File: config.mk
export PLATFORM = asap7
export DESIGN_NAME = my_clipper_decode
export DESIGN_NICKNAME = d
export VERILOG_FILES = /design/src/rtl/my_clipper_decode.sv
export SDC_FILE = /design/constraint.sdc
export NUM_CORES = 1
export LEC_CHECK = 0
export BUFFER_PORTS_ARGS = -buffer_cell BUFx2_ASAP7_75t_R
export CAP_MARGIN = 20
export CELL_PAD_IN_SITES_DETAIL_PLACEMENT = 1
export CELL_PAD_IN_SITES_GLOBAL_PLACEMENT = 1
export CORE_ASPECT_RATIO = 1.4
export CORE_UTILIZATION = 42
export CORNER = BC
export CTS_BUF_LIST = BUFx2_ASAP7_75t_R BUFx4_ASAP7_75t_R BUFx8_ASAP7_75t_R
export DETAILED_ROUTE_END_ITERATION = 7
export GPL_TIMING_DRIVEN = 0
export PLACE_DENSITY = 0.81
export SYNTH_ARGS = -nofsm -noshare
export SYNTH_HDL_FRONTEND = slang
export SYNTH_SLANG_ARGS = --single-unit
File: constraint.sdc
# times in ps, capacitances in fF
create_clock -name clk -period 350 [get_ports clk]
set_input_delay 52.5 -clock clk [delete_from_list [all_inputs] [get_ports clk]]
set_output_delay 52.5 -clock clk [all_outputs]
set_load 0.5 [all_outputs]
File: src/rtl/my_clipper_decode.sv
// my_clipper_decode: Avalon-ST video input parser.
// Control packets (type 0xF) latch width/height/interlaced onto sideband outputs,
// video packets (type 0x0) are forwarded with the header beat stripped, and all
// other packet types are consumed and dropped.
// Optional: define MY_CLIPPER_DECODE_FRAME_CNT_EN to add the frame_count output.
module my_clipper_decode #(
    parameter int DATA_WIDTH  = 8,
    parameter int DATA_BITS   = 8,
    parameter int DATA_PLANES = 1
) (
    input  logic                  clk,
    input  logic                  rst_n,
    input  logic [DATA_WIDTH-1:0] din_data,
    input  logic                  din_valid,
    output logic                  din_ready,
    input  logic                  din_startofpacket,
    input  logic                  din_endofpacket,
    output logic [DATA_WIDTH-1:0] dout_data,
    output logic                  dout_valid,
    input  logic                  dout_ready,
    output logic                  dout_startofpacket,
    output logic                  dout_endofpacket,
    output logic [15:0]           video_width,
    output logic [15:0]           video_height,
    output logic [3:0]            video_interlaced,
    output logic                  ctrl_update,
    output logic                  packet_error
`ifdef MY_CLIPPER_DECODE_FRAME_CNT_EN
    ,
    output logic [15:0]           frame_count
`endif
);

    typedef enum logic [1:0] {IDLE, CTRL, VIDEO, DROP} state_t;

    state_t      state, state_nxt;
    logic [3:0]  nib_cnt, nib_cnt_nxt;
    logic [4:0]  nib_sum;
    logic [35:0] shadow, shadow_nxt;
    logic        first_pix;
    logic        accept, header, ctrl_beat, ctrl_done, commit, error_nxt;

    // Handshake, pass-through datapath and beat classification
    always_comb begin
        din_ready          = (state == VIDEO) ? dout_ready : 1'b1;
        accept             = din_valid && din_ready;
        header             = accept && din_startofpacket;
        ctrl_beat          = accept && !din_startofpacket && (state == CTRL);
        ctrl_done          = ctrl_beat && din_endofpacket;
        dout_data          = din_data;
        dout_valid         = (state == VIDEO) && din_valid && !din_startofpacket;
        dout_startofpacket = dout_valid && first_pix;
        dout_endofpacket   = dout_valid && din_endofpacket;
    end

    // Control nibble assembly: plane p of this beat lands in slot nib_cnt+p
    always_comb begin
        shadow_nxt  = shadow;
        nib_cnt_nxt = nib_cnt;
        nib_sum     = {1'b0, nib_cnt} + 5'(DATA_PLANES);
        if (header) begin
            shadow_nxt  = '0;
            nib_cnt_nxt = '0;
        end else if (ctrl_beat) begin
            for (int unsigned n = 0; n < 9; n++) begin
                for (int unsigned p = 0; p < DATA_PLANES; p++) begin
                    if (32'(nib_cnt) + p == n)
                        shadow_nxt[35-4*n -: 4] = din_data[p*DATA_BITS +: 4];
                end
            end
            nib_cnt_nxt = (nib_sum >= 5'd9) ? 4'd9 : nib_sum[3:0];
        end
        commit    = ctrl_done && (nib_sum >= 5'd9);
        error_nxt = (header && (state != IDLE)) || (ctrl_done && (nib_sum < 5'd9));
    end

    // Next-state decode; a header beat restarts parsing from any state
    always_comb begin
        state_nxt = state;
        if (header) begin
            if (din_endofpacket)
                state_nxt = IDLE;
            else if (din_data[3:0] == 4'h0)
                state_nxt = VIDEO;
            else if (din_data[3:0] == 4'hF)
                state_nxt = CTRL;
            else
                state_nxt = DROP;
        end else if (accept && din_endofpacket && (state != IDLE)) begin
            state_nxt = IDLE;
        end
    end

    // State, shadow, committed outputs and status pulses
    always_ff @(posedge clk) begin
        if (!rst_n) begin
            state            <= IDLE;
            nib_cnt          <= '0;
            shadow           <= '0;
            first_pix        <= 1'b0;
            video_width      <= '0;
            video_height     <= '0;
            video_interlaced <= '0;
            ctrl_update      <= 1'b0;
            packet_error     <= 1'b0;
        end else begin
            state        <= state_nxt;
            nib_cnt      <= nib_cnt_nxt;
            shadow       <= shadow_nxt;
            ctrl_update  <= commit;
            packet_error <= error_nxt;
            if (header)
                first_pix <= 1'b1;
            else if (dout_valid && dout_ready)
                first_pix <= 1'b0;
            if (commit) begin
                video_width      <= shadow_nxt[35:20];
                video_height     <= shadow_nxt[19:4];
                video_interlaced <= shadow_nxt[3:0];
            end
        end
    end

`ifdef MY_CLIPPER_DECODE_FRAME_CNT_EN
    // Count completed forwarded frames
    always_ff @(posedge clk) begin
        if (!rst_n)
            frame_count <= '0;
        else if (dout_valid && dout_ready && din_endofpacket)
            frame_count <= frame_count + 16'd1;
    end
`endif

endmodule

Word level (Yosys, flattened, before mapping) --
Cells that the tools add are included. W data, S select, Z words.
Storage, ports and cells: output and inout bits 50, bits in registers 81, word-level logic and storage cells 67, input port bits 14
Cells by class: mux-type cells 20, reductions and logical operators 23, equal/unequal tests 11, order comparisons 2, add/subtract/negate cells 1, bitwise operators 1
Operators with widths (number):
- $mux W36 | 2
- $mux W4 | 10
- $logic_not A32 Y1 | 1
- $eq A4 B3 Y1 const B | 4
- $logic_and A1 B1 Y1 | 15
- $mux W2 | 5
- $eq A4 B2 Y1 const B | 2
- $eq A4 B4 Y1 const B | 2
- $reduce_bool A2 Y1 | 3
- $add A4 B1 Y5 const B | 1
- $ge A5 B4 Y1 const B | 1
- $lt A5 B4 Y1 const B | 1
- $eq A4 B1 Y1 const B | 1
- $logic_not A4 Y1 | 1
- $mux W1 | 3
- $eq A2 B1 Y1 const B | 1
- $eq A2 B2 Y1 const B | 1
- $reduce_or A2 Y1 | 1
- $logic_not A1 Y1 | 1
- $logic_or A1 B1 Y1 | 1
- $not A1 Y1 | 1

Depth between registers and ports, before layout --
Gate-level depths: netlist of the first run.
depth after elaboration 8, gate-level depth with buffers 7, mapped depth without buffers 5

Worst setup path after synthesis of the first run --
OpenSTA, ideal clock, no wires.
kind input port to flip-flop, from input port din_valid, to register video_interlaced[2], data arrival time 178.0 ps, library setup time 14.0 ps, data required time 336.0 ps, buffers on the path 3, cell stages on the path 7, path slack 158.0 ps, cells stage by stage BUFx4f -> AND4x1 -> BUFx3 -> BUFx6f -> NAND3x1 -> AO21x1 -> OAI22x1
Between the ends: cells in the longest elaborated chain, start to end 5, elaborated cells between the ends (all ways) 8, those cells by class mux (2); reduce/logical (6)
RTL lines:
- start: declaration | RTL line 14 | input logic din_valid,
- $logic_and A1 B1 Y1 * | RTL line 46 | accept = din_valid && din_ready;
- $logic_and A1 B1 Y1 (2 in a row) | RTL line 48 | ctrl_beat = accept && !din_startofpacket && (state == CTRL);
- $mux W36 or $logic_and A1 B1 Y1 (tied branches) | RTL line 64, 49
- $mux W36 or $logic_and A1 B1 Y1 (tied branches) | RTL line 61, 73
- end signal: assignment | RTL line 119 | video_interlaced <= shadow_nxt[3:0];
- end: declaration | RTL line 25 | output logic [3:0] video_interlaced,
Mark *: on every way between the ends. The rest lies on a longest branch, timed or not. A chain may end at the register's enable or synchronous reset.

Worst setup path in the final report of the first run --
from register state[1], to output port dout_startofpacket
Between the ends: cells in the longest elaborated chain, start to end 4
RTL lines:
- start: declaration | RTL line 36 | state_t state, state_nxt;
- start signal: assignment | RTL line 107 | state <= state_nxt;
- $eq A2 B2 Y1 | RTL line 51 | dout_valid = (state == VIDEO) && din_valid && !din_startofpacket;
- $logic_and A1 B1 Y1 (2 in a row) | RTL line 51
- $logic_and A1 B1 Y1 | RTL line 52 | dout_startofpacket = dout_valid && first_pix;
- end: declaration | RTL line 21 | output logic dout_startofpacket,
Every way passes these cells.

==> results of run 1 <==
[routing by layer]
metal / up-vias / track usage
M3: 152 / 0.155
M4: 48 / 0.0256
M1: 1376 / -
M7: - / 0
M5: 0 / 0.0309
M2: 1808 / 0.140
M6: 0 / 0
[flip-flops by register name (all words and copies together), names as in the netlist]
signal and cells:
packet_error 1, video_interlaced 4, first_pix 1, video_height 16, nib_cnt 4, state 2, ctrl_update 1, shadow 36
video_width 16
[synth_stat cells, types with 3 or more instances]
master | number | area share
BUFx2 | 15 | 0.022
INVx1 | 53 | 0.046
OR2x2 | 3 | 0.0052
OA21x2 | 17 | 0.034
BUFx4f | 5 | 0.011
AND2x2 | 8 | 0.014
BUFx6f | 4 | 0.011
AND3x1 | 26 | 0.045
OAI22x1 | 36 | 0.10
NAND2x1 | 12 | 0.021
BUFx3 | 4 | 0.0069
BUFx12f | 3 | 0.015
AND4x1 | 14 | 0.028
OR4x1 | 9 | 0.018
DFFHQNx1 | 81 | 0.46
NOR2x1 | 39 | 0.067
AO21x1 | 26 | 0.045
[power groups by stage]
stage / sequential, mW / combinational [mW] / clock, mW
finish: 0.349 / 0.0402 / 0.204
global route: 0.349 / 0.0420 / 0.217
CTS: 0.349 / 0.0406 / 0.207
detailed placement: 0.363 / 0.0404 / 0
global placement: 0.363 / 0.0403 / 0
floorplan: 0.363 / 0.0307 / 0
[per-stage QoR]
step	instances	power, mW	hold WS (ps)	setup slack, ps	cell area [sq um]
after floorplan	371	0.393	34.3	158	50.8
after global placement	522	0.403	35.2	131	57.7
after detailed placement	522	0.403	35.3	130	57.7
after CTS	537	0.597	22.9	118	59.2
after global routing	537	0.608	22.5	113	59.2
final	537	0.593	24.4	119	59.2
[cell families (layout without fill, tap and decap cells)]
kind of cell | count (synthesis) | after routing | share of synthesized area
flip-flops | 81 | 81 | 0.465
AND/OR/NAND/NOR | 121 | 121 | 0.228
buffers and inverters | 85 | 157 | 0.114
AO/OA/AOI/OAI | 84 | 84 | 0.194
[final cells by class]
class | instances | area [sq um] | area share
clock inverters | 5 | 0.379 | 0.00640
clock buffers | 10 | 1.09 | 0.0185
well taps | 94 | 2.74 | 0.0463
flip-flops and latches | 81 | 23.6 | 0.399
plain buffers | 31 | 3.40 | 0.0574
multi-input cells | 205 | 21.4 | 0.362
inverters | 54 | 2.39 | 0.0404
repair buffers | 57 | 4.16 | 0.0702
[final timing paths]
path	cells after the start	slack (ps)	to	startpoint
worst max-delay path	4	119	dout_startofpacket	state[1]$_SDFFE_PN0P_
worst max register to register	7	142	video_interlaced[1]$_SDFFE_PN0P_	state[0]$_SDFFE_PN0P_
worst min register to register	1	35	video_height[9]$_SDFFE_PN0P_	video_height[9]$_SDFFE_PN0P_
worst min-delay path	2	24	first_pix$_SDFFE_PN0P_	rst_n
==> flow_metrics.tcl, run 1 <==
set metrics [dict create \
    min_period_over_period 0.659 \
    floorplan.initialDensity 0.434 \
    ys_ff_latch 81 \
    vias_per_cell 6.30 \
    drive_above_1_share 0.312 \
    status "completed" \
    slew_violations 0 \
    cp.arrival_ps 178 \
    drc 0 \
    rsz0062_at_grt "no" \
    die_area_sq_um 170 \
    wl_m4_um 62 \
    slew_headroom 0.819 \
    synth_cells 371 \
    hold_viol 0 \
    postLayoutCoreUtil 0.505 \
    hold_path.class "input pin to register" \
    clkPwrFrac 0.343 \
    synthFlopType "DFFHQNx1" \
    yosys.cell_types.count 30 \
    maxCapViolCount 0 \
    grt_max_degree 14 \
    final_nets 453 \
    critPathSlowestCell "DFFHQNx1" \
    cts_hold_buf 0 \
    first_global_vias 3302 \
    power.density_mw_per_mm2 10000 \
    p_comb_frac 0.068 \
    fillers 795 \
    tns_ps 0 \
    path_delay_family "flip-flops" \
    critPathLaunchType "register" \
    cts_sinks 81 \
    clockBufferDepth 2 \
    netlist_area_sq_um 50.8 \
    area_growth_pct 16.5 \
    cp.required_ps 298 \
    hpwl_um 723 \
    wl_um 963 \
    ys_seq_area_frac 0.465 \
    cts-resized-gates 0 \
    seqPwrFrac 0.589 \
    drtAntennaViolNets 0 \
    cts_setup_buffers 0 \
    drt-m2-wl_um 354 \
    internal_power_uw 446 \
    switching_share 0.249 \
    rows 47 \
    htree_levels 3 \
    drt_iter0_drc 81 \
    fin_skew_ps 3.13 \
    place_congestion 0.511 \
    vias 3384 \
    cts_buffers 9 \
    mostFrequentLayoutCells "81 x DFFHQNx1, 72 x BUFx2, 53 x INVx1" \
    worstMarginPinSlew_ps 58.0 \
    maxUsedRoutingLayer "M5" \
    critPathBufInv 2 \
    root_buffer "BUFx4" \
    cp_cell_sequence "INVx1 -> AND4x1 -> AND2x2 -> BUFx2" \
    grt_pass1_wl_mm 1.57 \
    io_buffers 57 \
    cts_tree "built" \
    globalRouteTotalUtil 0.0724 \
    fmax_mhz 4330 \
    clk_latency_ps 48 \
    syn-num-nets 385 \
    period_minus_slack_ps 231 \
    setup_viol 0 \
    critPathCaptureType "output port" \
    cpPeakStageDelay_ps 50 \
    coreArea_sq_um 117 \
    pin_count 64 \
    yosysWarningCount 1 \
    die_h_um 15.0 \
    die_w_um 11.3 \
    criticalPathCategory "register to output port" \
    critPathMaxFanout 5 \
    syn_avg_cell_area_sq_um 0.137 \
    cellLeakagePower_nw 35.7 \
    overflow 0 \
    p_sw_uw 147 \
    final_common_cell "DFFHQNx1" \
    clk_pin_slew_ps 18 \
    async_flop_share 0 \
    drt-wirelength-per-cell_um 1.79 \
    wl_m3_um 504 \
    insertedDiodeCount 0 \
    vdd_drop_max_mv 2.45 \
    dr.pass1.iters 3 \
]
(Power assumes the default switching activity.)
==> inputs of run 2 (changes only) <==
--- a/config.mk
+++ b/config.mk
@@ -15,7 +15,7 @@
 export CTS_BUF_LIST = BUFx2_ASAP7_75t_R BUFx4_ASAP7_75t_R BUFx8_ASAP7_75t_R
 export DETAILED_ROUTE_END_ITERATION = 7
 export GPL_TIMING_DRIVEN = 0
-export PLACE_DENSITY = 0.81
+export PLACE_DENSITY = 0.83
 export SYNTH_ARGS = -nofsm -noshare
 export SYNTH_HDL_FRONTEND = slang
 export SYNTH_SLANG_ARGS = --single-unit
==> constraint.sdc (replaced) <==
# times in ps, capacitances in fF
create_clock -name clk -period 200 [get_ports clk]
set_input_delay 30 -clock clk [delete_from_list [all_inputs] [get_ports clk]]
set_output_delay 30 -clock clk [all_outputs]
set_load 0.5 [all_outputs]
==> flow_metrics.tcl, run 2 (synthesis gave the netlist of run 1 again) <==
set metrics [dict create \
    multiInputGateArea_sq_um 21.4 \
    critPathLaunchType "register" \
    drt-m2-wl_um 356 \
    vias_per_cell 6.24 \
    first_global_vias 3430 \
    wl_m4_um 66 \
    maxCapViolCount 0 \
    drive_above_1_share 0.319 \
    criticalPathCategory "register to register" \
    die_area_sq_um 170 \
    vdd_drop_max_mv 4.32 \
    cts_setup_buffers 4 \
    cellLeakagePower_nw 36.1 \
    worstMarginPinSlew_ps 58.0 \
    root_buffer "BUFx4" \
    critPathCaptureType "register" \
    largestRegisters "shadow (36), video_height (16), video_width (16)" \
    final_common_cell "DFFHQNx1" \
    die_h_um 15.0 \
    insertedDiodeCount 0 \
    cp.arrival_ps 230 \
    vias 3381 \
    place_congestion 0.520 \
    slew_headroom 0.819 \
    rsz0062_at_grt "yes" \
    hold_path.class "input pin to register" \
    finish.instance_area_sq_um 59.5 \
    wl_m3_um 515 \
    drc 0 \
    globalRouteTotalUtil 0.0738 \
    overflow 0 \
    clockBufferDepth 2 \
    cp.required_ps 234 \
    seq_area_sq_um 23.6 \
    critPathMaxFanout 10 \
    cts-resized-gates 0 \
    fin_skew_ps 2.70 \
    worstReg2RegEnd "video_interlaced[1]$_SDFFE_PN0P_" \
    largest-register "shadow" \
    fmax_mhz 5110 \
    drt-wirelength-per-cell_um 1.80 \
    dr.pass1.iters 3 \
    fillers 807 \
    hold_viol 0 \
    pin_count 64 \
    mostFrequentLayoutCells "81 x DFFHQNx1, 73 x BUFx2, 53 x INVx1" \
    final_nets 457 \
    cp-startpoint "state[1]$_SDFFE_PN0P_" \
    period_minus_slack_ps 196 \
    worstRegToRegCells 7 \
    grt_pass1_wl_mm 1.62 \
    status "completed" \
    fin_hold_ws_ps 2.31 \
    clk_latency_ps 47 \
    clk_pin_slew_ps 18 \
    r2r_slack_ps 4 \
    largest_reg_flops 36 \
    io_buffers 57 \
    rows 47 \
    drt_iter0_drc 79 \
    floorplan.initialDensity 0.434 \
    hpwl_um 729 \
    cts_tree "built" \
    cts_hold_buf 0 \
    cts_buffers 9 \
    coreArea_sq_um 117 \
    critPathCapture "video_interlaced[1]$_SDFFE_PN0P_" \
    power.density_mw_per_mm2 17200 \
    htree_levels 3 \
    drtAntennaViolNets 0 \
    postPlaceCellArea_sq_um 57.7 \
    area_growth_pct 17.0 \
    setup_viol 0 \
    min_period_over_period 0.978 \
    grt_max_degree 14 \
    cts_sinks 81 \
    slew_violations 0 \
    die_w_um 11.3 \
    wl_um 978 \
    r2r-start "state[1]$_SDFFE_PN0P_" \
]
## run 2: per-layer routing
metal,track usage,up-vias,part of all wire
M1,-,1385,-
M3,0.158,135,0.53
M4,0.0232,42,0.067
M5,0.0275,0,0.040
M6,0,0,0
M2,0.149,1819,0.36
M7,0,-,0
## run 2: area by class of cell
class	instances	share of cell area
flip-flops and latches	81	0.397
multi-input cells	205	0.360
repair buffers	61	0.0757
plain buffers	31	0.0571
well taps	94	0.0461
inverters	54	0.0402
clock buffers	10	0.0167
clock inverters	6	0.00686
## run 2: worst min path at each step
stage / end / depth (start not counted) / from / slack, ps
final: first_pix$_SDFFE_PN0P_ / 2 / rst_n / 2
after global routing: first_pix$_SDFFE_PN0P_ / 2 / rst_n / 0.7
after CTS: first_pix$_SDFFE_PN0P_ / 2 / rst_n / 2
after detailed placement: video_height[3]$_SDFFE_PN0P_ / 1 / video_height[3]$_SDFFE_PN0P_ / 35
after global placement: video_height[8]$_SDFFE_PN0P_ / 1 / video_height[8]$_SDFFE_PN0P_ / 35
after floorplan: video_height[0]$_SDFFE_PN0P_ / 1 / video_height[0]$_SDFFE_PN0P_ / 34
## run 2: per-stage QoR
stage | instances | setup TNS [ps] | total power [mW] | util | setup WS, ps
floorplan | 371 | 0 | 0.689 | - | 16.6
global placement | 522 | 0 | 0.705 | 0.493 | 0.839
detailed placement | 522 | -11.2 | 0.706 | 0.493 | -1.76
CTS | 542 | 0 | 1.03 | 0.508 | 4.93
global route | 542 | -0.263 | 1.05 | 0.508 | -0.142
finish | 542 | 0 | 1.03 | 0.508 | 4.39
## run 2: worst max-delay path, cell delays in order, from the launching register on
cell	delay, ps
DFFHQNx1	43
BUFx3	18
AND4x1	26
BUFx3	23
BUFx6f	20
NAND3x1	14
AO21x1	23
OAI22x1	12
## run 2: power breakdown
| group | total (mW) | leakage, nW | switching, mW | internal [mW] |
|---|---|---|---|---|
| Clock | 0.341 | 0.989 | 0.214 | 0.127 |
| Combinational | 0.0743 | 21.7 | 0.0447 | 0.0296 |
| Sequential | 0.610 | 13.4 | 0.00107 | 0.609 |
| Total | 1.03 | 36.1 | 0.260 | 0.766 |
==> inputs of run 3 (changes only) <==
--- a/config.mk
+++ b/config.mk
@@ -8,14 +8,14 @@
 export BUFFER_PORTS_ARGS = -buffer_cell BUFx2_ASAP7_75t_R
 export CAP_MARGIN = 20
 export CELL_PAD_IN_SITES_DETAIL_PLACEMENT = 1
-export CELL_PAD_IN_SITES_GLOBAL_PLACEMENT = 1
+export CELL_PAD_IN_SITES_GLOBAL_PLACEMENT = 2
 export CORE_ASPECT_RATIO = 1.4
-export CORE_UTILIZATION = 42
+export CORE_UTILIZATION = 35
 export CORNER = BC
 export CTS_BUF_LIST = BUFx2_ASAP7_75t_R BUFx4_ASAP7_75t_R BUFx8_ASAP7_75t_R
 export DETAILED_ROUTE_END_ITERATION = 7
 export GPL_TIMING_DRIVEN = 0
-export PLACE_DENSITY = 0.83
+export PLACE_DENSITY = 0.84
 export SYNTH_ARGS = -nofsm -noshare
 export SYNTH_HDL_FRONTEND = slang
 export SYNTH_SLANG_ARGS = --single-unit
==> flow_metrics.tcl, run 3 (synthesis gave the netlist of run 1 again) <==
set metrics [dict create \
    status "completed" \
    root_buffer "BUFx4" \
    io_buffers 57 \
    postPlaceCellArea_sq_um 58.0 \
    min_period_over_period 0.959 \
    clk_latency_ps 47 \
    cp_cell_sequence "INVx1 -> AND4x1 -> AND2x2 -> BUFx2" \
    maxCapViolCount 0 \
    power.density_mw_per_mm2 17100 \
    dr.pass1.iters 3 \
    hold_path_end "state[1]$_SDFFE_PN0P_" \
    grt_max_degree 14 \
    coreArea_sq_um 143 \
    r2r-start "state[0]$_SDFFE_PN0P_" \
    rows 52 \
    largest_reg_flops 36 \
    final_nets 457 \
    floorplan.initialDensity 0.357 \
    hold_viol 0 \
    clockBufferDepth 2 \
    critPathLaunchType "register" \
    insertedDiodeCount 0 \
    first_global_vias 3507 \
    criticalPathCategory "register to output port" \
    pin_count 64 \
    die_area_sq_um 198 \
    mostFrequentLayoutCells "81 x DFFHQNx1, 74 x BUFx2, 53 x INVx1" \
    die_h_um 16.3 \
    drt_iter0_drc 97 \
    overflow 0 \
    vdd_drop_max_mv 4.38 \
    slew_violations 0 \
    drtAntennaViolNets 0 \
    vias 3335 \
    cts_buffers 9 \
    fmax_mhz 5210 \
    wl_um 999 \
    worstRegToRegCells 7 \
    worstReg2RegEnd "video_height[3]$_SDFFE_PN0P_" \
    worstMarginPinSlew_ps 59.6 \
    cp.required_ps 170 \
    finish.instance_area_sq_um 59.9 \
    r2r_slack_ps 10 \
    critPathSlowestCell "DFFHQNx1" \
    largest-register "shadow" \
    cpPeakStageDelay_ps 40 \
    hold_start "din_endofpacket" \
    critPathCaptureType "output port" \
    place_congestion 0.522 \
    cp-startpoint "state[1]$_SDFFE_PN0P_" \
    grt_pass1_wl_mm 1.61 \
    rsz0062_at_grt "no" \
    cts_tree "built" \
    power_mw 1.03 \
    clk_pin_slew_ps 19 \
    drive_above_1_share 0.319 \
    area_growth_pct 17.7 \
    globalRouteTotalUtil 0.0630 \
    drt-wirelength-per-cell_um 1.81 \
    die_w_um 12.2 \
    cts_sinks 81 \
    htree_levels 3 \
    drc 0 \
    fin_skew_ps 2.70 \
    critPathMaxFanout 4 \
    setup_viol 0 \
    cp.arrival_ps 162 \
    hold_path.class "input pin to register" \
    hpwl_um 751 \
    holdPathStages 3 \
    largestRegisters "shadow (36), video_height (16), video_width (16)" \
    vias_per_cell 6.04 \
    slew_headroom 0.814 \
    final_common_cell "DFFHQNx1" \
    period_minus_slack_ps 192 \
    cellLeakagePower_nw 36.2 \
]
## run 3: changes by cell type in the layout (fill, tap and decap cells not counted)
cell,delta
BUFx2,+1
INVx4,-1
BUFx6f,+2
INVx3,+2
BUFx3,-2
INVx2,-1
BUFx4f,-1
## run 3: layer usage
layer	routed length, um	GRT usage	vias to the layer above
M1	-	-	1385
M2	381	0.123	1775
M3	526	0.140	131
M4	50	0.0177	44
M5	40	0.0238	0
M6	0	0	0
M7	0	0	-
## run 3: worst max path at each step
stage / endpoint / slack (ps)
after floorplan: video_interlaced[2]$_SDFFE_PN0P_ / 17
after global placement: video_interlaced[2]$_SDFFE_PN0P_ / 0.7
after detailed placement: video_interlaced[2]$_SDFFE_PN0P_ / -2
after CTS: dout_startofpacket / 5
after global routing: dout_startofpacket / 0.8
final: dout_startofpacket / 8
## run 3: power breakdown
group | leakage [nW] | internal [mW] | switching [mW]
clock | 0.989 | 0.128 | 0.214
combinational | 21.9 | 0.0294 | 0.0445
sequential | 13.4 | 0.609 | 0.000998
total | 36.2 | 0.766 | 0.259
## run 3: layout make-up
| class | instances | area (sq um) |
|---|---|---|
| Fill cell | 896 | 82.7 |
| Clock inverter | 6 | 0.408 |
| Timing Repair Buffer | 61 | 4.49 |
| Sequential cell | 81 | 23.6 |
| Tap cell | 104 | 3.03 |
| Inverter | 54 | 2.39 |
| Clock buffer | 10 | 0.991 |
| Buffer | 31 | 3.48 |
| Multi-Input combinational cell | 205 | 21.4 |
## run 3: metrics by stage
step	setup TNS [ps]	hold slack [ps]	utilization	std cells	setup slack, ps
6_report	0	5.11	0.420	552	8.24
5_1_grt	0	3.16	0.420	552	0.761
4_1_cts	0	1.25	0.419	551	5.29
3_5_place_dp	-1.95	35.4	0.407	532	-1.61
3_3_place_gp	0	35.3	0.407	532	0.737
2_1_floorplan	0	34.3	-	371	16.6
## run 3: timing repair
action | in CTS | in global routing
setup buffers | 3 | 0
hold buffers | 0 | 1
endpoints found under the setup margin | 29 | 4
endpoints found under the hold margin | 0 | 1
gates resized for setup | 0 | 2
## run 3: worst max-delay path: cells and delay by family, from the launching register on
kind                   cells  cell delay [ps]
flip-flops                 1               40
buffers and inverters      2               29
AND/OR/NAND/NOR            2               45
